==> src/rtl/arb_pkg.sv <==
// Shared arbiter helpers: index-width calculation and packed weight-field
// extraction, used by every arbiter in this family.
package arb_pkg;

   // Widest packed weight bus the extraction helper accepts.
   localparam int unsigned FIELD_BUS_W = 256;

   // Width of a binary index able to address n requestors (minimum 1 bit).
   function automatic int unsigned idx_width(input int unsigned n);
      return (n < 2) ? 1 : $clog2(n);
   endfunction

   // Return field idx of width w from a packed bus (field i at [i*w +: w]).
   function automatic int unsigned weight_field(
      input logic [FIELD_BUS_W-1:0] bus,
      input int unsigned            idx,
      input int unsigned            w
   );
      logic [FIELD_BUS_W-1:0] shifted;
      shifted = bus >> (idx * w);
      return shifted[31:0] & ((32'd1 << w) - 32'd1);
   endfunction

endpackage

==> src/rtl/rr_pick.sv <==
// Rotating-priority picker: grants the first set request bit searching
// ptr+1, ptr+2, ... with wrap, visiting ptr itself last. Implemented by
// rotating a doubled request vector and applying a fixed lowest-first priority.
module rr_pick
   import arb_pkg::*;
#(
   parameter int NUM_REQ = 10
) (
   input  logic [NUM_REQ-1:0]                 req,
   input  logic [idx_width(NUM_REQ)-1:0]      ptr,
   output logic [NUM_REQ-1:0]                 pick_oh,
   output logic [idx_width(NUM_REQ)-1:0]      pick_enc
);

   localparam int IDX_W = idx_width(NUM_REQ);
   // One extra bit so start + offset (at most 2*NUM_REQ-1) never overflows.
   localparam int SUM_W = IDX_W + 1;

   logic [2*NUM_REQ-1:0] w_double;
   logic [NUM_REQ-1:0]   w_rot;
   logic [SUM_W-1:0]     w_start;
   logic [SUM_W-1:0]     w_off;
   logic [SUM_W-1:0]     w_sum;
   logic [SUM_W-1:0]     w_idx;
   logic                 w_found;

   // Search starts one past the current owner; ptr = NUM_REQ-1 starts at 0.
   assign w_start  = SUM_W'(ptr) + SUM_W'(1);
   assign w_double = {req, req};
   assign w_rot    = NUM_REQ'(w_double >> w_start);

   // Fixed priority on the rotated vector: lowest set bit wins.
   always_comb begin
      w_found = 1'b0;
      w_off   = '0;
      for (int i = NUM_REQ - 1; i >= 0; i--) begin
         if (w_rot[i]) begin
            w_found = 1'b1;
            w_off   = SUM_W'(i);
         end
      end
   end

   // Undo the rotation: absolute index = (start + offset) mod NUM_REQ.
   assign w_sum    = w_start + w_off;
   assign w_idx    = (w_sum >= SUM_W'(NUM_REQ)) ? (w_sum - SUM_W'(NUM_REQ)) : w_sum;
   assign pick_enc = w_found ? w_idx[IDX_W-1:0] : '0;

   generate
      for (genvar gi = 0; gi < NUM_REQ; gi++) begin : g_oh
         assign pick_oh[gi] = w_found && (w_idx == SUM_W'(gi));
      end
   endgenerate

endmodule

==> src/rtl/wrr_arbiter.sv <==
// Weighted round-robin arbiter. The current owner keeps the grant for up to
// its weight in consecutive non-hold cycles; hold cycles are free. When the
// owner's turn ends (credit spent or request dropped) the rotating picker
// chooses the next requestor in the same cycle, so there is no bubble.
module wrr_arbiter
   import arb_pkg::*;
#(
   parameter int NUM_REQ  = 10,
   parameter int WEIGHT_W = 4
) (
   input  logic                               clk,
   input  logic                               rst_b,
   input  logic [NUM_REQ-1:0]                 req,
   input  logic [NUM_REQ-1:0]                 hold,
   input  logic [NUM_REQ*WEIGHT_W-1:0]        weight,
   output logic [NUM_REQ-1:0]                 gnt,
   output logic [idx_width(NUM_REQ)-1:0]      gnt_enc,
   output logic                               gnt_vld
);

   localparam int IDX_W = idx_width(NUM_REQ);
   localparam int BUS_W = NUM_REQ * WEIGHT_W;

   logic [IDX_W-1:0]       r_ptr;
   logic                   r_owner_vld;
   logic [WEIGHT_W-1:0]    r_credit;

   logic [IDX_W-1:0]       w_ptr_next;
   logic                   w_owner_vld_next;
   logic [WEIGHT_W-1:0]    w_credit_next;

   logic                   w_continue;
   logic [NUM_REQ-1:0]     w_owner_oh;
   logic [NUM_REQ-1:0]     w_pick_oh;
   logic [IDX_W-1:0]       w_pick_enc;
   logic [FIELD_BUS_W-1:0] w_weight_bus;
   logic [WEIGHT_W-1:0]    w_pick_wt;

   rr_pick #(
      .NUM_REQ (NUM_REQ)
   ) u_rr_pick (
      .req      (req),
      .ptr      (r_ptr),
      .pick_oh  (w_pick_oh),
      .pick_enc (w_pick_enc)
   );

   // The owner keeps the grant while it requests and either holds or has credit.
   assign w_continue = r_owner_vld && req[r_ptr] && (hold[r_ptr] || (r_credit != '0));

   generate
      for (genvar gi = 0; gi < NUM_REQ; gi++) begin : g_owner_oh
         assign w_owner_oh[gi] = (r_ptr == IDX_W'(gi));
      end
   endgenerate

   assign gnt     = w_continue ? w_owner_oh : w_pick_oh;
   assign gnt_enc = w_continue ? r_ptr      : w_pick_enc;
   assign gnt_vld = |gnt;

   // Zero-extend the packed weights to the helper's fixed bus width.
   always_comb begin
      w_weight_bus             = '0;
      w_weight_bus[BUS_W-1:0]  = weight;
   end

   // Weight is sampled only for a fresh pick; a running quantum ignores changes.
   assign w_pick_wt = WEIGHT_W'(weight_field(w_weight_bus, int'(w_pick_enc), WEIGHT_W));

   // Next-state: charge credit on non-hold continue, reload on a new pick.
   always_comb begin
      w_ptr_next       = r_ptr;
      w_owner_vld_next = r_owner_vld;
      w_credit_next    = r_credit;
      if (w_continue) begin
         if (!hold[r_ptr]) begin
            w_credit_next = r_credit - WEIGHT_W'(1);
         end
      end else if (|req) begin
         w_ptr_next       = w_pick_enc;
         w_owner_vld_next = 1'b1;
         // The grant issued this cycle uses one unit; weight 0 counts as 1.
         w_credit_next    = (w_pick_wt == '0) ? '0 : (w_pick_wt - WEIGHT_W'(1));
      end else begin
         w_owner_vld_next = 1'b0;
      end
   end

   // State registers; reset makes requestor 0 the first in line.
   always_ff @(posedge clk or negedge rst_b) begin
      if (!rst_b) begin
         r_ptr       <= IDX_W'(NUM_REQ - 1);
         r_owner_vld <= 1'b0;
         r_credit    <= '0;
      end else begin
         r_ptr       <= w_ptr_next;
         r_owner_vld <= w_owner_vld_next;
         r_credit    <= w_credit_next;
      end
   end

endmodule

==> config.mk <==
export PLATFORM = ihp-sg13g2
export DESIGN_NAME = wrr_arbiter
export DESIGN_NICKNAME = d
export VERILOG_FILES = /design/src/rtl/arb_pkg.sv /design/src/rtl/rr_pick.sv /design/src/rtl/wrr_arbiter.sv
export SDC_FILE = /design/constraint.sdc
export NUM_CORES = 1
export LEC_CHECK = 0
export ABC_AREA = 1
export BUFFER_PORTS_ARGS = -buffer_cell sg13g2_buf_4
export CAP_MARGIN = 25
export CORE_ASPECT_RATIO = 1.25
export CORE_MARGIN = 25
export CORE_UTILIZATION = 30
export DETAILED_ROUTE_END_ITERATION = 8
export HOLD_SLACK_MARGIN = 0.06
export PLACE_DENSITY = 0.49
export SLEW_MARGIN = 20
export SYNTH_ARGS = -nofsm -noshare
export SYNTH_HDL_FRONTEND = slang
export SYNTH_SLANG_ARGS = --single-unit
==> constraint.sdc <==
create_clock -name clk -period 6.9 [get_ports clk]
set_input_delay 1.38 -clock clk [delete_from_list [all_inputs] [get_ports clk]]
set_output_delay 1.38 -clock clk [all_outputs]
set_load 0.1 [all_outputs]
Word level (Yosys, flattened, before mapping). Cells that the tools add are included.

Register bits: 9. Input bits: 62. Output and inout port bits: 15. Word-level logic and storage cells: 87.

$add $sub $neg: 5. $lt $le $gt $ge: 2. Eq/ne operators: 19. Shift-type cells: 2. Muxes and demuxes: 33. Bitwise logic cells: 1. Reduce and logical (&&, ||, !) cells: 22.

Operators by type and width (count): 4-bit two-way mux (16); 40-bit by 6-bit right shift with 4-bit output (1); 5-bit by 3-bit == test with 1-bit output (second input constant) (4); 10-bit OR reduction (2); 20-bit by 5-bit right shift with 10-bit output (1); 4-bit by 3-bit == test with 1-bit output (second input constant) (4); 1-bit two-way mux (13); 1-bit logical AND (12); 5-bit by 2-bit == test with 1-bit output (second input constant) (2); 5-bit by 4-bit == test with 1-bit output (second input constant) (2); 10-bit two-way mux (1); 1-bit binary-select mux with 4-bit select (2); 4-bit by 2-bit == test with 1-bit output (second input constant) (2); 4-bit == test (second input constant) (2); 4-bit zero test (2); 4-bit by 1-bit subtractor with 4-bit output (second input constant) (2); 4-bit by 1-bit adder with 5-bit output (second input constant) (1); 5-bit by 4-bit adder with 5-bit output (1); 5-bit by 1-bit == test with 1-bit output (second input constant) (1); 5-bit by 4-bit greater-or-equal comparator with 1-bit output (second input constant) (1); 5-bit zero test (1); 4-bit by 5-bit < comparator with 1-bit output (second input constant) (1); 5-bit two-way mux (1); 5-bit by 4-bit subtractor with 5-bit output (second input constant) (1); 7 further kinds (8).

Longest topological paths before layout. Gate-level depths: netlist of run 1.

Word-level depth: 21. Depth in mapped cells: 38. Gate-level depth less buffers: 37.

Modules after synthesis. From an unflattened synthesis of run 1, not the netlist that was laid out.

Cell total of the unflattened synthesis: 468. Area, all modules: 4399.9 um^2.

Modules (own cells, without submodules): wrr_arbiter (times used 1, cells each 274, area each 2705.3 um^2, sequential area each 440.9 um^2); rr_pick (times used 1, cells each 194, area each 1694.6 um^2, sequential area each 0.0 um^2).

Least setup slack after synthesis of run 1. No wires, ideal clock.

Path kind: input to output. Start: input port req[8]. End: output port gnt[9]. Data arrival time: 3.939 ns. Required time: 5.520 ns. Setup slack: 1.581 ns. Cell stages on the path: 18. Path buffers: 2. Cells stage by stage: inv_1 -> o21ai_1 -> o21ai_1 -> a21oi_2 -> nand2_1 -> nand3b_1 -> nor2_2 -> nand2_1 -> nor2_1 -> nand2_1 -> nand2_1 -> buf_2 -> buf_1 -> nor2_1 -> inv_1 -> nor2_1 -> nand2b_1 -> o21ai_1.

Word-level cells in the longest chain between the ends: 17. Elaborated cells on any way between the ends: 32. Classes of those cells: add/sub (2); order compare (1); eq/ne (1); shift (1); mux (24); reduce/logical (3).

RTL lines: start, declared (line wrr_arbiter.sv:13) `input logic [NUM_REQ-1:0] req,`; 20-bit by 5-bit right shift with 10-bit output (line rr_pick.sv:30) `assign w_rot = NUM_REQ'(w_double >> w_start);`; 4-bit two-way mux (10 in series) (line rr_pick.sv:37) `if (w_rot[i]) begin`; 5-bit by 4-bit adder with 5-bit output (line rr_pick.sv:45) `assign w_sum = w_start + w_off;`; 5-bit by 4-bit subtractor with 5-bit output or 5-bit by 4-bit greater-or-equal comparator with 1-bit output (tied branches) (line rr_pick.sv:46) `assign w_idx = (w_sum >= SUM_W'(NUM_REQ)) ? (w_sum - SUM_W'(NUM_REQ)) : w_sum;`; 5-bit two-way mux (line rr_pick.sv:46); 5-bit by 4-bit == test with 1-bit output (line rr_pick.sv:51) `assign pick_oh[gi] = w_found && (w_idx == SUM_W'(gi));`; 1-bit logical AND (line rr_pick.sv:51); 10-bit two-way mux (*) (line wrr_arbiter.sv:57) `assign gnt = w_continue ? w_owner_oh : w_pick_oh;`; end, declared (line wrr_arbiter.sv:16) `output logic [NUM_REQ-1:0] gnt,`.

Every way passes the cells marked *; elsewhere a longest branch is shown, timed or not. The select of a mux whose other input is x is not followed.

Worst setup path after layout of run 1.
Start: input port req[8]. End: output port gnt[6].

Word-level cells in the longest chain between the ends: 17. Elaborated cells on any way between the ends: 32. Classes of those cells: add/sub (2); order compare (1); eq/ne (1); shift (1); mux (24); reduce/logical (3).

RTL lines (line): 20-bit by 5-bit right shift with 10-bit output (rr_pick.sv:30); 4-bit two-way mux (10 in series) (rr_pick.sv:37); 5-bit by 4-bit adder with 5-bit output (rr_pick.sv:45); 5-bit by 4-bit subtractor with 5-bit output or 5-bit by 4-bit greater-or-equal comparator with 1-bit output (tied branches) (rr_pick.sv:46); 5-bit two-way mux (rr_pick.sv:46); 5-bit by 3-bit == test with 1-bit output (rr_pick.sv:51); 1-bit logical AND (rr_pick.sv:51); 10-bit two-way mux (*) (wrr_arbiter.sv:57).

Marks and branches as above.

==> results of run 1 <==
[metal layers]
metal	vias to the layer above	track usage	routed length [µm]
Metal1	1470	-	-
Metal2	1150	0.149	5920
Metal3	68	0.0843	4800
Metal4	0	0.00340	635
Metal5	-	0	0
[cell type report]
cell class / count / area, µm² / share of cell area
clock buffers: 3 / 43.5 / 0.00875
clock inverters: 1 / 5.44 / 0.00109
inverters: 29 / 194 / 0.0390
multi-input cells: 341 / 3050 / 0.613
flip-flops and latches: 9 / 441 / 0.0886
repair buffers: 95 / 1240 / 0.249
[flip-flops by register name (all words and copies together) (netlist names)]
signal and count:
r_ptr 4, r_owner_vld 1, r_credit 4
[through the flow]
| step | utilization | instances | hold slack (ns) | area [µm²] |
|---|---|---|---|---|
| finish | 0.394 | 478 | 0.310 | 4980 |
| floorplan | - | 392 | 0.283 | 3920 |
| detailed placement | 0.390 | 474 | 0.302 | 4930 |
| global route | 0.394 | 478 | 0.334 | 4980 |
| global placement | 0.390 | 474 | 0.301 | 4930 |
| CTS | 0.394 | 478 | 0.313 | 4980 |
[layout by cell type, fill, tap and decap left out, types with 2 or more instances in the layout]
cell      instances
a21oi_1          42
a21oi_2           3
a22oi_1           3
and2_1            7
and3_1            2
buf_1            19
buf_4            79
dfrbpq_1          9
inv_1            24
inv_2             3
inv_8             2
mux2_1            3
nand2_1         106
nand2_2          12
nand2b_1         14
nand2b_2          7
nand3_1          45
nand3b_1          2
nand4_1           4
nor2_1           31
nor2_2            6
nor2b_1          15
nor2b_2           3
nor3_1            4
nor4_1            2
nor4_2            2
o21ai_1          22
xnor2_1           3
[worst max-delay path: cells and delay by family]
family	cells	cell delay, ns
compound gates	3	0.32
simple gates	19	1.74
buf+inv	5	0.46
[kinds of logic (layout without fill, tap and decap cells)]
family / count (synthesis) / in the layout / share of synthesized area
and+or+nand+nor: 264 / 264 / 0.584
AOI/OAI and AO/OA: 71 / 71 / 0.171
buffers and inverters: 42 / 128 / 0.108
DFF: 9 / 9 / 0.113
xor gates and xnor gates: 3 / 3 / 0.0111
muxes: 3 / 3 / 0.0139
[path summary, 6_finish.rpt]
kind | to | startpoint
worst max-delay path | gnt[6] | req[8]
worst min-delay path | r_credit[3]$_DFFE_PN0P_ | r_credit[3]$_DFFE_PN0P_
worst max register to register | r_credit[2]$_DFFE_PN0P_ | r_ptr[0]$_DFFE_PN1P_
worst min register to register | r_credit[3]$_DFFE_PN0P_ | r_credit[3]$_DFFE_PN0P_
max in group asynchronous | r_credit[3]$_DFFE_PN0P_ | rst_b
min in group asynchronous | r_credit[2]$_DFFE_PN0P_ | rst_b
==> results.json, run 1 <==
{
  "hold_buffers": 0,
  "fmaxAchievable_mhz": 189,
  "cts_tree": "built",
  "coreArea_mm2": 0.0126,
  "grt_pass1_wl_um": 17800,
  "max_stage_delay_ns": 0.23,
  "layout-drive-gt1-share": 0.249,
  "h-tree-depth": 1,
  "clkTransAtPathRegs_ns": 0.04,
  "layout.nets": 541,
  "die_h_um": 178,
  "place_hpwl_um": 10100,
  "hp-class": "register to register",
  "synth_area_leaders": "nand2_1 20%, dfrbpq_1 11%, nand3_1 10%",
  "antenna_cells": 0,
  "yosysUniqueCellTypes": 35,
  "grt_setup_unrepaired": "no",
  "synth-seq-area-share": 0.113,
  "yosysTopAreaCell": "nand2_1",
  "drv_fanout": 0,
  "dp_slack_ns": 1.59,
  "rrSetupSlack_ns": 3.38,
  "groute.usage.overall": 0.0570,
  "n_tap_cell": 0,
  "firstDrtPassIters": 4,
  "path_common_cell": "nand2_1",
  "ys.flop_type": "dfrbpq_1",
  "die_area_mm2": 0.0270,
  "drc": 0,
  "io_pins": 77,
  "die_x_um": 152,
  "layout_setup_ws_ns": 1.62,
  "ant_nets": 0,
  "syn-num-nets": 454,
  "drt_iter0_drc": 133,
  "numCtsBuffers": 3,
  "critPathMaxFanout": 7,
  "startpoint_type": "input pin",
  "vias": 2688,
  "synth_area_mm2": 0.00392,
  "grt_max_degree": 9,
  "period_needed_ns": 5.28,
  "gp_routability_congestion": 0.513,
  "viasPerCell": 5.62,
  "r2r_cells": 30,
  "fillers": 905,
  "post_drt_wl_per_cell_um": 23.8,
  "cts-root-buf": "buf_4",
  "port_buffers": 76,
  "yosys.area.top_type_share": 0.196,
  "setup.worst_path.end_class": "output pin",
  "routed_wirelength_um": 11400,
  "finalSetupViolCount": 0,
  "synth_area_per_cell_um2": 9.99,
  "antenna_found_initial": 0,
  "synth_common_cells": "106 x nand2_1, 45 x nand3_1, 42 x a21oi_1",
  "period_share": 0.765,
  "synth_warnings": 1,
  "crit_type": "input pin to output pin",
  "grt_pass1_vias": 2834,
  "status": "completed",
  "setup_tns_ns": 0,
  "holdPathStages": 2,
  "clockBufferDepth": 2,
  "postCtsSetupRepairBufs": 0,
  "slowest_stage": "nand3_1",
  "cts_sinks": 9,
  "overflow": 0,
  "clock_skew_ns": 0.00200,
  "drv_slew": 0,
  "initial_core_util": 0.310,
  "max_slew.worst_pin.slew_ns": 0.247,
  "critPathRequiredTime_ns": 5.52,
  "syn_inst": 392,
  "row_count": 33,
  "cp.arrival_ns": 3.90,
  "drv_cap": 0,
  "synth.most_common_cell": "nand2_1",
  "synthToLayoutAreaGrowth_pct": 27.2,
  "slew_headroom": 0.901,
  "ys_ff_latch": 9,
  "final_hold_viol_count": 0,
  "clkLatencyLatePin_ns": 0.17,
  "cts-resized-gates": 0
}
Power of run 1 is not shown: default switching activity piles up to over one toggle a cycle in this logic, so the estimate is an artifact.
==> run 2: changes to the inputs <==
PLACE_DENSITY = 0.5   (was 0.49)
clock period = 4.4 ns   (was 6.9 ns; I/O delays follow)
==> run 2 against run 1 <==
- routed wire length up 1.5%
- critical path depth down 1
- clock skew decreased by 0.0018 ns
- global-route usage is 0.059 points lower
- clock-buffer cell count unchanged
- hold slack improved by 0.0029 ns
- die area is the same
- cell area up 2.0%
- register-to-register slack worse by 2.2 ns
- setup slack worse by 1.4 ns
- largest cell class unchanged
==> results.json, run 2 (synthesized netlist as in run 1, its figures left out) <==
{
  "die_area_mm2": 0.0270,
  "overflow": 0,
  "final_cell_mix": "104 x nand2_1, 78 x buf_4, 45 x nand3_1",
  "routed_wirelength_um": 11500,
  "startpoint_type": "input pin",
  "seq_area_um2": 441,
  "clock_skew_ns": 0.000215,
  "io_pins": 77,
  "antenna_cells": 0,
  "cp.arrival_ns": 3.28,
  "top_regs": "r_credit x4, r_ptr x4, r_owner_vld x1",
  "crit_type": "input pin to output pin",
  "row_count": 33,
  "place_hpwl_um": 10000,
  "cts-root-buf": "buf_4",
  "cts_tree": "built",
  "post_dp_cell_area_mm2": 0.00494,
  "n_tap_cell": 0,
  "min_to": "r_credit[3]$_DFFE_PN0P_",
  "critPathMaxFanout": 7,
  "post_drt_wl_per_cell_um": 23.8,
  "hp-class": "register to register",
  "drv_cap": 0,
  "drc": 0,
  "drt_iter0_drc": 112,
  "viasPerCell": 5.69,
  "min_from": "r_credit[3]$_DFFE_PN0P_",
  "vias": 2755,
  "die_x_um": 152,
  "die_h_um": 178,
  "status": "completed",
  "drv_fanout": 0,
  "drv_slew": 0,
  "fillers": 886,
  "reg2reg_to": "r_credit[2]$_DFFE_PN0P_",
  "clkTransAtPathRegs_ns": 0.04,
  "holdPathStages": 2,
  "layout.nets": 547,
  "antenna_found_initial": 0,
  "grt_max_degree": 9,
  "coreArea_mm2": 0.0126,
  "critPathRequiredTime_ns": 3.52,
  "period_share": 0.946,
  "r2r_cells": 27,
  "initial_core_util": 0.310,
  "grt_pass1_vias": 2833,
  "groute.usage.overall": 0.0564,
  "cts_sinks": 9,
  "setup.worst_path.end_class": "output pin",
  "grt_pass1_wl_um": 17800,
  "clkLatencyLatePin_ns": 0.17,
  "r2r-start": "r_ptr[1]$_DFFE_PN0P_",
  "gp_routability_congestion": 0.513,
  "fmaxAchievable_mhz": 240,
  "layout-drive-gt1-share": 0.264,
  "firstDrtPassIters": 4,
  "period_needed_ns": 4.16,
  "mostFrequentLayoutCell": "nand2_1",
  "slew_headroom": 0.899,
  "postLayoutCellArea_mm2": 0.00508,
  "rrSetupSlack_ns": 1.16,
  "port_buffers": 76,
  "numCtsBuffers": 3,
  "multi_input_area_mm2": 0.00308,
  "max_slew.worst_pin.slew_ns": 0.253,
  "synthToLayoutAreaGrowth_pct": 29.7,
  "ant_nets": 0,
  "final_hold_viol_count": 0,
  "clockBufferDepth": 2,
  "finalSetupViolCount": 0,
  "h-tree-depth": 1
}
## run 2: area by class of cell
class | instances | area share
flip-flops and latches | 9 | 0.0868
clock inverters | 1 | 0.00107
multi-input cells | 341 | 0.607
repair buffers | 101 | 0.259
inverters | 29 | 0.0382
clock buffers | 3 | 0.00858
## run 2: what timing repair did
action	in CTS	in global routing
setup buffers	0	5
gates resized for setup	0	8
hold buffers	0	0
setup endpoints to repair	0	9
## run 2: worst max-delay path, stage by stage
cell	delay, ns
buf_4	0.06
inv_1	0.06
o21ai_1	0.11
o21ai_1	0.13
buf_2	0.13
a21oi_2	0.07
nand2_1	0.06
nand3b_1	0.13
nor2_2	0.11
nand2_2	0.07
nand3_1	0.08
nor2b_2	0.17
nand2_2	0.08
nand3_1	0.06
nand2_1	0.09
nand2_2	0.05
nand3_1	0.13
nand3_1	0.10
nand3_1	0.11
buf_4	0.12
inv_8	0.04
nand2_2	0.07
nor2_2	0.09
nand2_1	0.07
o21ai_1	0.07
buf_8	0.15
## run 2: worst max path at each step
stage          endpoint  slack, ns  depth (start not counted)  startpoint
2_1_floorplan    gnt[9]       0.08                         18      req[8]
3_3_place_gp     gnt[6]       0.12                         27      req[8]
3_5_place_dp     gnt[6]       0.05                         27      req[8]
4_1_cts          gnt[6]       0.05                         27      req[8]
5_1_grt          gnt[2]      -0.03                         26      req[8]
6_report         gnt[6]       0.24                         26      req[8]
## run 2: per-stage QoR
stage	setup WS, ns	util	cells	hold WS, ns	setup TNS, ns
6_report	0.239	0.402	484	0.313	0
5_1_grt	-0.0326	0.402	484	0.330	-0.0552
4_1_cts	0.0463	0.395	479	0.312	0
3_5_place_dp	0.0533	0.391	475	0.300	0
3_3_place_gp	0.119	0.391	475	0.296	0
2_1_floorplan	0.0805	-	392	0.283	0
## run 2: per-layer routing
layer | wire length (µm) | track usage
Metal3 | 4790 | 0.0844
Metal4 | 183 | 0
Metal2 | 6550 | 0.149
Metal5 | 0 | 0
Power of run 2 is left out for the same reason.
==> run 3: changes to the inputs <==
ABC_AREA = 0   (was 1)
PLACE_DENSITY = 0.48   (was 0.5)
==> run 3 against run 2 <==
- non-clock buffer count grew 30
- via count is 31% higher
- die area rose by 26%
- setup slack worse by 0.056 ns
- register-to-register slack lost 0.30 ns
- final cell count up 11%
- first-iteration DRC count rose by 44%
- critical path depth down 10
==> results.json, run 3 <==
{
  "slowest_stage": "a221oi_1",
  "overflow": 0,
  "hp-class": "register to register",
  "final_hold_viol_count": 0,
  "clkLatencyLatePin_ns": 0.12,
  "critPathRequiredTime_ns": 3.52,
  "antenna_cells": 0,
  "period_share": 0.958,
  "layout.nets": 600,
  "initial_core_util": 0.308,
  "vias": 3618,
  "antenna_found_initial": 0,
  "r2r-start": "r_ptr[1]$_DFFE_PN0P_",
  "crit_path_start": "req[6]",
  "max_slew.worst_pin.slew_ns": 0.351,
  "grt_pass1_wl_um": 25200,
  "clockBufferDepth": 2,
  "syn_inst": 451,
  "numCtsBuffers": 3,
  "firstDrtPassIters": 4,
  "status": "completed",
  "die_h_um": 200,
  "drv_fanout": 0,
  "synth_common_cells": "47 x o21ai_1, 46 x nand2_1, 32 x a21oi_1",
  "mostFrequentLayoutCell": "buf_4",
  "setup.worst_path.end_class": "output pin",
  "top_regs": "r_credit x4, r_ptr x4, r_owner_vld x1",
  "slew_headroom": 0.860,
  "yosys.area.top_type_share": 0.0913,
  "grt_max_degree": 9,
  "final_cell_mix": "76 x buf_4, 52 x buf_1, 47 x o21ai_1",
  "die_area_mm2": 0.0341,
  "synth_warnings": 1,
  "yosysTopAreaCell": "mux4_1",
  "cts_sinks": 9,
  "critPathTopFamily": "compound AO/OA/AOI/OAI gates",
  "io_pins": 77,
  "ys_ff_latch": 9,
  "synth-seq-area-share": 0.0812,
  "holdWs_ns": 0.330,
  "h-tree-depth": 1,
  "path_common_cell": "a21oi_1",
  "drv_cap": 0,
  "ant_nets": 0,
  "synthToLayoutAreaGrowth_pct": 18.0,
  "row_count": 39,
  "groute.usage.overall": 0.0640,
  "n_tap_cell": 0,
  "fmaxAchievable_mhz": 237,
  "layout-drive-gt1-share": 0.181,
  "synth_area_per_cell_um2": 12.0,
  "ys.flop_type": "dfrbpq_1",
  "min_from": "r_credit[3]$_DFFE_PN0P_",
  "place_hpwl_um": 14100,
  "coreArea_mm2": 0.0176,
  "cp.arrival_ns": 3.34,
  "clkTransAtPathRegs_ns": 0.03,
  "period_needed_ns": 4.22,
  "cts_tree": "built",
  "drv_slew": 0,
  "synth.most_common_cell": "o21ai_1",
  "drc": 0,
  "max_stage_delay_ns": 0.33,
  "post_drt_wl_per_cell_um": 30.7,
  "critPathMaxFanout": 7,
  "port_buffers": 76,
  "gp_routability_congestion": 0.585,
  "fin_util": 0.364,
  "startpoint_type": "input pin",
  "clock_skew_ns": 0.00228,
  "grt_pass1_vias": 3656,
  "grt_setup_unrepaired": "yes",
  "crit_chain": "buf_4 > buf_1 > nor2b_1 > a21oi_1 > a221oi_1 > nor3_1 > o21ai_1 > a21oi_1 > xnor2_1 > a221oi_1 > and3_1 > a21oi_1 > nor2_1 > nand4_1 > o21ai_1 > buf_4",
  "cts-root-buf": "buf_8",
  "viasPerCell": 6.74,
  "finalSetupViolCount": 0,
  "synth_area_leaders": "mux4_1 9.1%, mux2_1 9.0%, dfrbpq_1 8.1%",
  "fillers": 1219,
  "yosysUniqueCellTypes": 37,
  "drt_iter0_drc": 161,
  "die_x_um": 170,
  "syn-num-nets": 513,
  "routed_wirelength_um": 16500,
  "synth_area_mm2": 0.00543,
  "crit_type": "input pin to output pin",
  "critPathBufInv": 3
}
-- run 3: final timing paths --
check                           slack [ns]  cells past startpoint                       to
worst max-delay path                  0.18                     16                   gnt[1]
min in group asynchronous             0.94                      1  r_credit[3]$_DFFE_PN0P_
max in group asynchronous             3.22                      2     r_ptr[1]$_DFFE_PN0P_
worst max register to register        0.86                     18  r_credit[3]$_DFFE_PN0P_
worst min register to register        0.33                      2  r_credit[3]$_DFFE_PN0P_
worst min-delay path                  0.33                      2  r_credit[3]$_DFFE_PN0P_
-- run 3: kinds of logic (layout without fill, tap and decap cells) --
family                    count (synthesis)  count (layout)  synth area share
AOI/OAI and AO/OA                       124             124             0.238
muxes                                    44              44             0.196
buffers and inverters                    66             152             0.130
DFF                                       9               9            0.0812
xor gates and xnor gates                  4               4            0.0107
and+or+nand+nor                         204             204             0.343
-- run 3: repair_timing --
action,4_1_cts,5_1_grt
hold buffers,0,0
setup buffers,0,9
resized for setup,0,1
endpoints found under the setup margin,0,12
-- run 3: worst min-delay path, stage by stage (launching register included) --
cell	delay, ns
dfrbpq_1	0.19
o21ai_1	0.05
o21ai_1	0.05
-- run 3: metrics by stage --
stage               instance area, µm²  std cells  setup slack (ns)  setup TNS [ns]
floorplan                         5430        451             0.309               0
global placement                  6260        524             0.114               0
detailed placement                6260        524            0.0960               0
finish                            6400        537             0.183               0
global route                      6400        537           -0.0239         -0.0604
CTS                               6330        528            0.0872               0
-- run 3: cell type report --
cell class,instances,area [µm²],area share
clock buffers,3,70.8,0.0110
clock inverters,1,5.44,0.000850
inverters,17,96.2,0.0150
multi-input cells,376,4280,0.669
flip-flops and latches,9,441,0.0688
repair buffers,131,1510,0.235
-- run 3: layer usage --
metal   part of all wire  GRT usage  routed length, µm
Metal2              0.52      0.161               8550
Metal3              0.46      0.101               7590
Metal4             0.021          0                340
Metal5           0.00030          0                  5
Power of run 3 is left out for the same reason.
